--- config.mk ---
export PLATFORM = asap7
export DESIGN_NAME = ram_snapshot
export DESIGN_NICKNAME = d
export VERILOG_FILES = /design/src/rtl/snap_pkg.sv /design/src/rtl/snap_bank.sv /design/src/rtl/ram_snapshot.sv
export SDC_FILE = /design/constraint.sdc
export NUM_CORES = 1
export LEC_CHECK = 0
export CAP_MARGIN = 20
export CELL_PAD_IN_SITES_DETAIL_PLACEMENT = 1
export CELL_PAD_IN_SITES_GLOBAL_PLACEMENT = 1
export CORE_ASPECT_RATIO = 0.6
export CORE_MARGIN = 3
export CORE_UTILIZATION = 45
export CORNER = TC
export CTS_BUF_LIST = BUFx8_ASAP7_75t_R BUFx16f_ASAP7_75t_R
export DETAILED_ROUTE_END_ITERATION = 10
export DONT_BUFFER_PORTS = 1
export GPL_TIMING_DRIVEN = 0
export PLACE_DENSITY_LB_ADDON = 0.1
export SLEW_MARGIN = 15
export SYNTH_ARGS = -nofsm -noshare
export SYNTH_HDL_FRONTEND = slang
export SYNTH_SLANG_ARGS = --single-unit
--- constraint.sdc ---
# times in ps, capacitances in fF
create_clock -name clk -period 1290 [get_ports clk]
set_input_delay 129 -clock clk [delete_from_list [all_inputs] [get_ports clk]]
set_output_delay 129 -clock clk [all_outputs]
set_load 3 [all_outputs]
--- src/rtl/snap_pkg.sv ---
// -----------------------------------------------------------------------------
// snap_pkg
// Shared constants and types for the RAM snapshot block (ram_snapshot and
// snap_bank).
//   SNAP_DEPTH   : number of words captured per snapshot
//   SNAP_LAST    : index of the final word of a snapshot walk
//   SNAP_SUM_W   : width of the wrapping checksum
//   DISP_LIMIT   : first display slot number that lies outside the buffer
//   snap_state_t : copy controller states
// -----------------------------------------------------------------------------
package snap_pkg;

    localparam int          SNAP_DEPTH = 32;
    localparam logic [4:0]  SNAP_LAST  = 5'd31;
    localparam int          SNAP_SUM_W = 32;
    localparam logic [5:0]  DISP_LIMIT = 6'd32;

    typedef enum logic {
        S_IDLE = 1'b0,
        S_COPY = 1'b1
    } snap_state_t;

endpackage : snap_pkg

--- src/rtl/snap_bank.sv ---
// -----------------------------------------------------------------------------
// snap_bank
// One snapshot buffer: 2**ADDR_W x DATA_W storage with a synchronous write
// port and a registered read port.
// Ports:
//   clk    in   system clock
//   resetn in   asynchronous active-low reset (read register only)
//   we     in   write enable
//   waddr  in   write address
//   wdata  in   write data
//   raddr  in   read address, sampled every clock
//   rdata  out  registered read data (old contents on a same-address write)
// -----------------------------------------------------------------------------
module snap_bank #(
    parameter int ADDR_W = 5,
    parameter int DATA_W = 32
) (
    input  logic              clk,
    input  logic              resetn,
    input  logic              we,
    input  logic [ADDR_W-1:0] waddr,
    input  logic [DATA_W-1:0] wdata,
    input  logic [ADDR_W-1:0] raddr,
    output logic [DATA_W-1:0] rdata
);

    logic [DATA_W-1:0] mem [2**ADDR_W];

    // NOTE: the storage array has no reset so it maps onto RAM/LUT-RAM; only
    // the read register, which is a visible output, is reset.
    always_ff @(posedge clk) begin
        if (we) begin
            mem[waddr] <= wdata;
        end
    end

    always_ff @(posedge clk or negedge resetn) begin
        if (!resetn) begin
            rdata <= '0;
        end else begin
            rdata <= mem[raddr];
        end
    end

endmodule : snap_bank

--- src/rtl/ram_snapshot.sv ---
// -----------------------------------------------------------------------------
// ram_snapshot
// Copies all 2**ADDR_W words of the sorting core's data RAM into a local
// buffer after a sort completes (rising edge of sort_over) or on a manual
// capture request, and serves that buffer to the LCD display stage with a
// 1-cycle registered read. A wrapping checksum and a saturating count of
// completed snapshots are kept alongside.
//
// Build option: define SNAP_DBUF_EN for two banks (copy into the back bank,
// swap on completion) so the display always reads a complete snapshot.
// Without it a single bank is used and disp_hit is suppressed while copying.
//
// Ports:
//   clk        in   system clock
//   resetn     in   asynchronous active-low reset
//   sort_over  in   sort-complete level; rising edge triggers a capture
//   cap_req    in   single-cycle manual capture request
//   src_addr   out  registered read address to the core's debug RAM port
//   src_data   in   combinational read data for src_addr
//   disp_addr  in   display slot number 0..63
//   disp_data  out  snapshot word for disp_addr, 1 cycle later (0 if >= 32)
//   disp_hit   out  slot in range and snapshot valid when sampled
//   busy       out  high while copying
//   snap_valid out  a complete snapshot is readable
//   snap_sum   out  mod-2^DATA_W sum of the last completed snapshot
//   snap_cnt   out  completed snapshots, saturating
// -----------------------------------------------------------------------------
module ram_snapshot
    import snap_pkg::*;
#(
    parameter int ADDR_W = 5,
    parameter int DATA_W = 32,
    parameter int CNT_W  = 8
) (
    input  logic              clk,
    input  logic              resetn,
    input  logic              sort_over,
    input  logic              cap_req,
    output logic [ADDR_W-1:0] src_addr,
    input  logic [DATA_W-1:0] src_data,
    input  logic [5:0]        disp_addr,
    output logic [DATA_W-1:0] disp_data,
    output logic              disp_hit,
    output logic              busy,
    output logic              snap_valid,
    output logic [DATA_W-1:0] snap_sum,
    output logic [CNT_W-1:0]  snap_cnt
);

    localparam logic [ADDR_W-1:0] IDX_LAST = ADDR_W'(SNAP_LAST);

    snap_state_t       state;
    logic              sort_over_q;
    logic              pending;
    logic [ADDR_W-1:0] idx;
    logic [DATA_W-1:0] acc;

    logic              trig;
    logic              copy_we;
    logic              rd_in_range;
    logic              rd_range_q;
    logic [DATA_W-1:0] bank_rdata;

    assign trig        = (sort_over & ~sort_over_q) | cap_req;
    assign copy_we     = (state == S_COPY);
    assign rd_in_range = (disp_addr < DISP_LIMIT);

`ifdef SNAP_DBUF_EN
    // front selects the bank the display reads; the copy writes the other.
    logic              front;
    logic              rd_sel_q;
    logic [DATA_W-1:0] rdata0;
    logic [DATA_W-1:0] rdata1;
`endif

    // -------------------------------------------------------------------------
    // Copy controller
    // -------------------------------------------------------------------------
    // NOTE: all state here is updated with non-blocking assignments so every
    // register sees the pre-edge value of every other (acc + src_data below
    // relies on that).
    always_ff @(posedge clk or negedge resetn) begin
        if (!resetn) begin
            state       <= S_IDLE;
            sort_over_q <= 1'b0;
            pending     <= 1'b0;
            idx         <= '0;
            src_addr    <= '0;
            acc         <= '0;
            busy        <= 1'b0;
            snap_valid  <= 1'b0;
            snap_sum    <= '0;
            snap_cnt    <= '0;
`ifdef SNAP_DBUF_EN
            front       <= 1'b0;
`endif
        end else begin
            sort_over_q <= sort_over;
            case (state)
                S_IDLE: begin
                    if (trig) begin
                        state    <= S_COPY;
                        idx      <= '0;
                        src_addr <= '0;
                        acc      <= '0;
                        busy     <= 1'b1;
                    end
                end
                S_COPY: begin
                    // src_addr tracks idx, so src_data is the word for idx.
                    idx      <= idx + 1'b1;
                    src_addr <= src_addr + 1'b1;
                    acc      <= acc + src_data;
`ifndef SNAP_DBUF_EN
                    // The only bank is being overwritten from here on.
                    if (idx == '0) begin
                        snap_valid <= 1'b0;
                    end
`endif
                    if (idx == IDX_LAST) begin
                        snap_sum   <= acc + src_data;
                        snap_valid <= 1'b1;
                        if (snap_cnt != '1) begin
                            snap_cnt <= snap_cnt + 1'b1;
                        end
`ifdef SNAP_DBUF_EN
                        front <= ~front;
`endif
                        // A trigger on the completion edge counts as pending;
                        // idx and src_addr wrap to 0 on their own.
                        if (pending || trig) begin
                            pending <= 1'b0;
                            acc     <= '0;
                        end else begin
                            state <= S_IDLE;
                            busy  <= 1'b0;
                        end
                    end else if (trig) begin
                        pending <= 1'b1;
                    end
                end
                default: state <= S_IDLE;
            endcase
        end
    end

    // -------------------------------------------------------------------------
    // Display read side
    // -------------------------------------------------------------------------
    always_ff @(posedge clk or negedge resetn) begin
        if (!resetn) begin
            disp_hit   <= 1'b0;
            rd_range_q <= 1'b0;
`ifdef SNAP_DBUF_EN
            rd_sel_q   <= 1'b0;
`endif
        end else begin
            rd_range_q <= rd_in_range;
`ifdef SNAP_DBUF_EN
            rd_sel_q   <= front;
            disp_hit   <= rd_in_range & snap_valid;
`else
            disp_hit   <= rd_in_range & snap_valid & ~busy;
`endif
        end
    end

`ifdef SNAP_DBUF_EN
    snap_bank #(.ADDR_W(ADDR_W), .DATA_W(DATA_W)) u_bank0 (
        .clk    (clk),
        .resetn (resetn),
        .we     (copy_we & front),
        .waddr  (idx),
        .wdata  (src_data),
        .raddr  (disp_addr[ADDR_W-1:0]),
        .rdata  (rdata0)
    );

    snap_bank #(.ADDR_W(ADDR_W), .DATA_W(DATA_W)) u_bank1 (
        .clk    (clk),
        .resetn (resetn),
        .we     (copy_we & ~front),
        .waddr  (idx),
        .wdata  (src_data),
        .raddr  (disp_addr[ADDR_W-1:0]),
        .rdata  (rdata1)
    );

    // Select with the bank choice captured alongside the read address, so a
    // swap on the same edge cannot mix banks.
    assign bank_rdata = rd_sel_q ? rdata1 : rdata0;
`else
    snap_bank #(.ADDR_W(ADDR_W), .DATA_W(DATA_W)) u_bank (
        .clk    (clk),
        .resetn (resetn),
        .we     (copy_we),
        .waddr  (idx),
        .wdata  (src_data),
        .raddr  (disp_addr[ADDR_W-1:0]),
        .rdata  (bank_rdata)
    );
`endif

    // NOTE: combinational outputs get a default on every path so no latch is
    // inferred.
    always_comb begin
        disp_data = '0;
        if (rd_range_q) begin
            disp_data = bank_rdata;
        end
    end

endmodule : ram_snapshot

==> results of run 1 <==
-- sequential cells by signal, indices dropped and copies added, names as in the netlist, 5 cells and up --
signal	flops
acc	32
idx	5
snap_cnt	8
snap_sum	32
src_addr	5
u_bank.mem	1024
u_bank.rdata	32
-- metrics by stage --
stage                     area (um^2)  total power, mW  setup slack (ps)  utilization
after floorplan                 804.2            1.723             743.6            -
after global placement          814.7            1.827             680.0       0.4668
after detailed placement        814.7            1.834             677.8       0.4668
after CTS                       838.1            2.540             784.4       0.4802
after global routing            838.6            2.604             761.6       0.4805
final                           838.6            2.549             763.2       0.4805
-- final timing paths --
| path | startpoint | endpoint | slack, ps | cells after the start |
|---|---|---|---|---|
| max | src_data[0] | acc[28]$_DFFE_PN0P_ | 763 | 14 |
| min | resetn | snap_sum[20]$_DFFE_PN0P_ | 19 | 1 |
| max reg2reg | acc[0]$_DFFE_PN0P_ | acc[28]$_DFFE_PN0P_ | 809 | 13 |
| min reg2reg | acc[1]$_DFFE_PN0P_ | acc[1]$_DFFE_PN0P_ | 58 | 1 |
| max in group asynchronous | resetn | u_bank.rdata[21]$_DFF_PN0_ | 1154 | 1 |
| min in group clk | disp_addr[5] | rd_range_q$_DFF_PN0_ | 28 | 1 |
-- cells by family (layout without fill, tap and decap cells) --
family	Yosys count	count (layout)	synth area share
XOR/XNOR	90	90	0.01814
AND/OR/NAND/NOR	2053	2053	0.2252
adder cells (fa/ha/maj)	17	17	0.002883
flip-flops	1145	1145	0.4311
other	1	121	0.00005475
buffers and inverters	1148	1260	0.08422
AO/OA/AOI/OAI	1950	1950	0.2383
-- Yosys cell counts --
library cell  number
AND2x2           124
AND2x4             1
AND3x1           136
AND3x2             1
AND4x1             3
AND5x1             1
AO21x1          1256
AO21x2             6
AO221x1            4
AO22x1             4
AO32x1             5
AOI21x1           11
AOI221x1           6
BUFx2            576
BUFx3              4
BUFx6f             1
DFFASRHQNx1      121
DFFHQNx1        1024
FAx1               1
INVx1            567
MAJx2             16
NAND2x1          452
NAND3x1            1
NOR2x1          1062
NOR3x1             1
OA211x2          488
OA21x2            89
OA22x2             1
OAI21x1           71
OAI22x1            9
OR2x2             50
OR3x1            218
OR4x1              2
OR5x1              1
TIEHIx1            1
XNOR2x1            4
XNOR2x2           65
XOR2x2            21
-- cell type report --
type	instances	area, um^2
timing repair buffer	5	0.7290
buffer	581	42.49
fill	11675	906.8
tap	359	10.47
inverter	567	24.80
sequential	1145	344.5
tie	121	5.293
clock buffer	68	20.50
multi-input combinational	4110	387.2
clock inverter	39	2.726
-- layer usage --
metal  vias to the layer above  track usage  part of all wire
M1                       21219            -                 -
M2                       35176       0.3394              0.40
M3                        4459       0.2437              0.42
M4                         377      0.08106              0.17
M5                          24      0.01727             0.020
M6                           0     0.003419            0.0031
M7                           -            0                 0
-- power by group through the flow --
stage	Clock [mW]	Sequential, mW	Combinational (mW)
2_1_floorplan	0	1.18	0.545
3_3_place_gp	0	1.18	0.642
3_5_place_dp	0	1.19	0.648
4_1_cts	0.731	1.16	0.651
5_1_grt	0.763	1.16	0.682
6_report	0.734	1.16	0.659
==> impl_metrics.json, run 1 <==
{
  "status": "completed",
  "hold_buffers": 3,
  "ctsHtreeMaxLevel": 2,
  "syn_avg_cell_area_um2": 0.1248,
  "n_antenna_cell": 0,
  "switchingPower_mw": 0.7824,
  "wl_m3_um": 11760,
  "fmax_mhz": 1898,
  "critical_path.max_fanout": 10,
  "start_util": 0.4577,
  "vdd_ir_drop_max_mv": 1.920,
  "cts-resized-gates": 0,
  "placedCellCount": 6883,
  "worstMarginPinSlew_ps": 291.0,
  "max_stage_delay_ps": 49,
  "cts.path.max_buffers": 3,
  "clk_latency_ps": 101,
  "seqPwrFrac": 0.453,
  "p_clk_frac": 0.288,
  "start_kind": "input pin",
  "nets": 6632,
  "cts_root_buffer": "BUFx16f",
  "layout-drive-gt1-share": 0.2324,
  "clock_sinks": 1145,
  "synth_area_leaders": "DFFHQNx1 37%, AO21x1 14%, NOR2x1 12%",
  "drtPass1Iterations": 7,
  "wl_per_cell_um": 4.039,
  "route.m4.wl_um": 4674,
  "setup_viol": 0,
  "finalWeightedCongestion": 0.6483,
  "slew_viol_final": 0,
  "p_leak_nw": 645.9,
  "postSynthCellCount": 6404,
  "cp_top_family": "compound AO/OA/AOI/OAI gates",
  "critPathSlowestCell": "BUFx2",
  "max_cap_violations": 0,
  "setup.worst_path.class": "in -> reg",
  "dieArea_um2": 2334,
  "coreArea_um2": 1745,
  "setup_tns_ps": 0,
  "die_y_um": 38.64,
  "final_common_cell": "AO21x1",
  "final_cell_mix": "1256 x AO21x1, 1062 x NOR2x1, 1024 x DFFHQNx1",
  "totalWireLength_um": 28250,
  "clk_pin_slew_ps": 17,
  "hp-class": "in -> async",
  "yosysTopAreaCellShare": 0.3737,
  "grt_pass1_wl_um": 37760,
  "ys_ff_latch": 1145,
  "portBuffers": 0,
  "postCtsSetupRepairBufs": 0,
  "grt_use_total": 0.1388,
  "via_per_inst": 8.757,
  "die_x_um": 60.40,
  "yosys_warnings": 1,
  "vias": 61255,
  "p_int_mw": 1.766,
  "comb_power_share": 0.259,
  "slew-limit-headroom": 0.09076,
  "path_cells": "BUFx2, BUFx2, AND2x2, FAx1, INVx1, MAJx2, MAJx2, AO21x2, AO21x2, AO21x2, AO221x1, XOR2x2, AND3x1, AO21x2",
  "ios": 122,
  "clock_skew_ps": 13.40,
  "end_kind": "register",
  "swShare": 0.3070,
  "yosysTopAreaCell": "DFFHQNx1",
  "post-route-min-period_ps": 526.8,
  "hold_violations": 0,
  "path_buf_inv": 3,
  "ys_types": 38,
  "grt_remaining_overflow": 0,
  "cp.arrival_ps": 599,
  "cts_tree": "built",
  "ant_nets": 0,
  "cp.required_ps": 1362,
  "seq_area_frac_synth": 0.4311,
  "cts_buffers": 58,
  "drc": 0,
  "fin_crit_sh": 0.4084,
  "wl_m2_um": 11170,
  "grt_pass1_vias": 51278,
  "area_growth_pct": 4.966,
  "grt_max_degree": 89,
  "crit_path_frequent_cell": "AO21x2",
  "rsz0062_at_grt": "false",
  "power_density_nw_per_um2": 3039,
  "hold_slack_ps": 19.13,
  "finalNonFillerCells": 6995,
  "rows": 119,
  "drt-initial-drc-count": 1588,
  "post-dp-hpwl_um": 21150,
  "synth_area_um2": 799.0
}
Power figures use the tool's default switching activity.
==> inputs of run 2 (changes only) <==
==> constraint.sdc (replaced) <==
# times in ps, capacitances in fF
create_clock -name clk -period 510 [get_ports clk]
set_input_delay 51 -clock clk [delete_from_list [all_inputs] [get_ports clk]]
set_output_delay 51 -clock clk [all_outputs]
set_load 3 [all_outputs]
==> impl_metrics.json, run 2 (same netlist as run 1, synthesis figures left out) <==
{
  "clk_latency_ps": 101,
  "start_util": 0.4577,
  "grt_remaining_overflow": 0,
  "rows": 119,
  "cts.path.max_buffers": 3,
  "placedCellCount": 6883,
  "power_density_nw_per_um2": 7674,
  "slew-limit-headroom": 0.4613,
  "ctsHtreeMaxLevel": 2,
  "finalNonFillerCells": 7030,
  "final_cell_mix": "1256 x AO21x1, 1062 x NOR2x1, 1024 x DFFHQNx1",
  "clk_pin_slew_ps": 20,
  "largest_register": "u_bank.mem",
  "wl_per_cell_um": 4.032,
  "die_x_um": 60.40,
  "rsz0062_at_grt": "false",
  "final_area_um2": 841.4,
  "critical_path.max_fanout": 4,
  "via_per_inst": 8.727,
  "finalWeightedCongestion": 0.6483,
  "hp-class": "in -> async",
  "portBuffers": 0,
  "postCtsSetupRepairBufs": 0,
  "path_cells": "INVx1, AND2x2, FAx1, INVx1, MAJx2, MAJx2, AO21x2, AO21x2, AO21x2, AO221x1, XOR2x2, AND3x1, AO21x2",
  "ios": 122,
  "drc": 0,
  "start_kind": "register",
  "die_y_um": 38.64,
  "post-route-min-period_ps": 479.2,
  "cp.required_ps": 588,
  "switchingPower_mw": 1.987,
  "status": "completed",
  "largest_reg_flops": 1024,
  "cts_tree": "built",
  "drtPass1Iterations": 7,
  "max_stage_delay_ps": 67,
  "worstMarginPinSlew_ps": 172.4,
  "post_dp_cell_area_um2": 814.7,
  "area_growth_pct": 5.310,
  "cts_buffers": 58,
  "clock_skew_ps": 12.77,
  "utilization": 0.4821,
  "p_clk_frac": 0.288,
  "cp.arrival_ps": 557,
  "layout-drive-gt1-share": 0.2364,
  "seqPwrFrac": 0.453,
  "path_buf_inv": 2,
  "setup.worst_path.class": "reg -> reg",
  "grt_max_degree": 71,
  "grt_pass1_wl_um": 37870,
  "fin_crit_sh": 0.9396,
  "p_int_mw": 4.470,
  "critPathSlowestCell": "DFFASRHQNx1",
  "drt-initial-drc-count": 1603,
  "cp_top_family": "compound AO/OA/AOI/OAI gates",
  "max_cap_violations": 0,
  "slew_viol_final": 0,
  "final_common_cell": "AO21x1",
  "p_leak_nw": 648.7,
  "comb_power_share": 0.260,
  "nets": 6667,
  "hold_violations": 0,
  "coreArea_um2": 1745,
  "clock_sinks": 1145,
  "totalWireLength_um": 28350,
  "ant_nets": 0,
  "vdd_ir_drop_max_mv": 4.877,
  "end_kind": "register",
  "dieArea_um2": 2334,
  "grt_pass1_vias": 51520,
  "post-dp-hpwl_um": 21150,
  "cts_root_buffer": "BUFx16f",
  "swShare": 0.3077,
  "setup_viol": 0,
  "crit_path_frequent_cell": "AO21x2",
  "fmax_mhz": 2087,
  "n_antenna_cell": 0,
  "vias": 61350,
  "grt_use_total": 0.1392
}
run 2: changes by cell type in the layout (fill, tap and decap cells not counted):
cell | previous run | this run
BUFx8 | 9 | 11
BUFx2 | 580 | 613
run 2: what timing repair did:
| item | in CTS | in global routing |
|---|---|---|
| endpoints found under the setup margin | 0 | 0 |
| hold buffers | 38 | 1 |
| hold endpoints to repair | 199 | 2 |
run 2: through the flow:
| step | power [mW] | setup TNS [ps] | hold WS (ps) | worst slack [ps] |
|---|---|---|---|---|
| 3_3_place_gp | 4.619 | -27.94 | 36.46 | -22.04 |
| 2_1_floorplan | 4.357 | 0 | 29.84 | 41.59 |
| 4_1_cts | 6.433 | 0 | 0.08944 | 35.31 |
| 5_1_grt | 6.593 | 0 | 5.171 | 16.38 |
| 6_report | 6.457 | 0 | 14.15 | 30.82 |
| 3_5_place_dp | 4.637 | -31.62 | 35.55 | -24.24 |
run 2: power by group through the flow:
stage	combinational, mW	clock [mW]	sequential (mW)
after floorplan	1.38	0	2.98
after global placement	1.62	0	3.00
after detailed placement	1.64	0	3.00
after CTS	1.66	1.85	2.93
after global routing	1.73	1.93	2.93
final	1.68	1.86	2.92
run 2: routing by layer:
layer  vias to the layer above  track usage  wire length (um)
M1                       21288            -                 -
M7                           -            0                 0
M6                           0     0.003419                87
M3                        4436       0.2458             11870
M2                       35251       0.3397             11280
M4                         357      0.08101              4590
M5                          18      0.01646               517
run 2: cell type report:
type	instances	area, um^2
fillers	11707	904.0
multi-input cells	4110	387.2
well taps	359	10.47
inverters	567	24.80
clock inverters	39	2.726
flip-flops and latches	1145	344.5
plain buffers	581	42.49
tie cells	121	5.293
repair buffers	40	3.485
clock buffers	68	20.50
run 2: worst reg2reg max path: stages, from the launching register on:
cell,delay [ps]
DFFASRHQNx1,67
INVx1,19
AND2x2,26
FAx1,29
INVx1,17
MAJx2,34
MAJx2,35
AO21x2,35
AO21x2,34
AO21x2,37
AO221x1,43
XOR2x2,41
AND3x1,25
AO21x2,17
run 2: worst paths after layout:
check,start,to,slack (ps),cells past startpoint
max in group asynchronous,resetn,u_bank.rdata[21]$_DFF_PN0_,399,6
min in group clk,src_data[5],snap_sum[5]$_DFFE_PN0P_,14,3
worst min-delay path,resetn,acc[31]$_DFFE_PN0P_,14,5
worst max-delay path,acc[0]$_DFFE_PN0P_,acc[28]$_DFFE_PN0P_,31,13
worst min register to register,acc[1]$_DFFE_PN0P_,acc[1]$_DFFE_PN0P_,58,1
worst max register to register,acc[0]$_DFFE_PN0P_,acc[28]$_DFFE_PN0P_,31,13
==> inputs of run 3 (changes only) <==
--- a/config.mk
+++ b/config.mk
@@ -8,7 +8,7 @@
 export CAP_MARGIN = 20
 export CELL_PAD_IN_SITES_DETAIL_PLACEMENT = 1
 export CELL_PAD_IN_SITES_GLOBAL_PLACEMENT = 1
-export CORE_ASPECT_RATIO = 0.6
+export CORE_ASPECT_RATIO = 2
 export CORE_MARGIN = 3
 export CORE_UTILIZATION = 45
 export CORNER = TC
@@ -17,6 +17,7 @@
 export DONT_BUFFER_PORTS = 1
 export GPL_TIMING_DRIVEN = 0
 export PLACE_DENSITY_LB_ADDON = 0.1
+export SKIP_LAST_GASP = 1
 export SLEW_MARGIN = 15
 export SYNTH_ARGS = -nofsm -noshare
 export SYNTH_HDL_FRONTEND = slang
==> impl_metrics.json, run 3 (same netlist as run 1, synthesis figures left out) <==
{
  "area_growth_pct": 6.037,
  "cts_buffers": 55,
  "power_density_nw_per_um2": 7657,
  "grt_pass1_vias": 53602,
  "vdd_ir_drop_max_mv": 3.801,
  "final_cell_mix": "1256 x AO21x1, 1062 x NOR2x1, 1024 x DFFHQNx1",
  "wl_m2_um": 8914,
  "hold_slack_ps": 13.81,
  "start_util": 0.4541,
  "power_mw": 6.487,
  "dieArea_um2": 2348,
  "ctsHtreeMaxLevel": 2,
  "utilization": 0.4815,
  "cts_tree": "built",
  "worstMarginPinSlew_ps": 132.5,
  "ant_nets": 0,
  "cp.required_ps": 584,
  "clk_latency_ps": 95,
  "largest_reg_flops": 1024,
  "r2r-end": "acc[28]$_DFFE_PN0P_",
  "min_delay_worst_endpoint": "u_bank.mem[0][1]$_DFFE_PP_",
  "whs_path_depth": 3,
  "rows": 219,
  "route.m4.wl_um": 2266,
  "min_from": "src_data[1]",
  "via_per_inst": 8.328,
  "clock_skew_ps": 11.80,
  "totalWireLength_um": 29080,
  "rrSetupSlack_ps": 32,
  "post-dp-hpwl_um": 22250,
  "critical_path.max_fanout": 4,
  "setup_tns_ps": 0,
  "wl_m3_um": 16230,
  "setup_viol": 0,
  "wl_per_cell_um": 4.035,
  "cp.arrival_ps": 552,
  "die_y_um": 65.59,
  "grt_use_total": 0.1420,
  "setup.worst_path.class": "reg -> reg",
  "portBuffers": 0,
  "worstRegToRegCells": 13,
  "reg2reg_from": "acc[0]$_DFFE_PN0P_",
  "p_leak_nw": 649.1,
  "grt_max_degree": 121,
  "grt_pass1_wl_um": 38760,
  "start_kind": "register",
  "finalWeightedCongestion": 0.6501,
  "largest_register": "u_bank.mem",
  "drtPass1Iterations": 5,
  "end_kind": "register",
  "die_x_um": 35.80,
  "drt-initial-drc-count": 1312,
  "grt_remaining_overflow": 0,
  "slew-limit-headroom": 0.5861,
  "coreArea_um2": 1759,
  "rsz0062_at_grt": "false",
  "final_common_cell": "AO21x1",
  "cts.path.max_buffers": 3,
  "status": "completed",
  "hold_violations": 0,
  "drc": 0,
  "hp-class": "in -> reg",
  "layout-drive-gt1-share": 0.2364,
  "ios": 122,
  "slew_viol_final": 0,
  "cts_root_buffer": "BUFx16f",
  "n_antenna_cell": 0,
  "fmax_mhz": 2092,
  "vias": 60010,
  "clock_sinks": 1145,
  "max_cap_violations": 0,
  "fillCellCount": 11892,
  "fin_crit_sh": 0.9374,
  "clk_pin_slew_ps": 25,
  "post-route-min-period_ps": 478.1,
  "nets": 6656
}
-- run 3: cell count changes in the layout (fill, tap and decap cells not counted), moves of 2 or more --
cell,previous run,this run
BUFx16f,59,61
INVx6,0,2
BUFx2,613,605
CKINVDCx5p33,0,2
INVx2,11,6
BUFx8,11,8
INVx1,580,570
INVx5,2,7
INVx4,1,3
-- run 3: where the power goes --
group | switching [mW] | leakage, nW | internal (mW) | total (mW)
Clock | 0.993 | 35.8 | 0.892 | 1.89
Sequential | 0.155 | 257 | 2.76 | 2.92
Combinational | 0.860 | 357 | 0.824 | 1.68
-- run 3: routing by layer --
metal  share of wire  vias to the layer above  track usage
M1                 -                    21266            -
M2              0.31                    34898       0.2572
M3              0.56                     3375       0.3409
M4             0.078                      448      0.02825
M5             0.056                       13      0.05185
M6           0.00038                       10    0.0003142
M7            0.0014                        -     0.001256
-- run 3: final cells by class --
type / count / area, um^2 / area share
timing repair buffer: 32 / 2.901 / 0.003425
clock inverter: 35 / 3.485 / 0.004113
clock buffer: 67 / 20.62 / 0.02433
tap: 548 / 15.98 / 0.01886
tie: 121 / 5.293 / 0.006247
multi-input combinational: 4110 / 387.2 / 0.4570
buffer: 581 / 42.49 / 0.05015
inverter: 567 / 24.80 / 0.02927
sequential: 1145 / 344.5 / 0.4066
-- run 3: stage by stage --
| step | area, um^2 | worst slack, ps | std cells |
|---|---|---|---|
| after floorplan | 804.2 | 41.59 | 6524 |
| after global placement | 820.2 | -26.13 | 7072 |
| after detailed placement | 820.2 | -26.56 | 7072 |
| after CTS | 846.8 | 40.53 | 7205 |
| after global routing | 847.2 | 24.84 | 7206 |
| final | 847.2 | 31.92 | 7206 |
-- run 3: critical path, stage by stage, from the launching register on --
cell and delay, ps:
DFFASRHQNx1 69, INVx1 19, AND2x2 25, FAx1 30, INVx1 17, MAJx2 34
MAJx2 34, AO21x2 35, AO21x2 33, AO21x2 35, AO221x1 42, XOR2x2 41
AND3x1 25, AO21x2 17
-- run 3: worst max path at each step --
stage | from | depth (start not counted) | end | slack (ps)
after global placement | src_data[0] | 14 | acc[28]$_DFFE_PN0P_ | -26
after global routing | acc[0]$_DFFE_PN0P_ | 13 | acc[28]$_DFFE_PN0P_ | 25
after CTS | acc[0]$_DFFE_PN0P_ | 13 | acc[28]$_DFFE_PN0P_ | 41
after floorplan | src_data[0] | 14 | acc[28]$_DFFE_PN0P_ | 42
final | acc[0]$_DFFE_PN0P_ | 13 | acc[28]$_DFFE_PN0P_ | 32
after detailed placement | src_data[0] | 14 | acc[28]$_DFFE_PN0P_ | -27
-- run 3: what timing repair did --
item                                    4_1_cts  5_1_grt
endpoints found under the setup margin        0        0
setup buffers                                 0        0
hold buffers                                 31        0
endpoints found under the hold margin       190        0
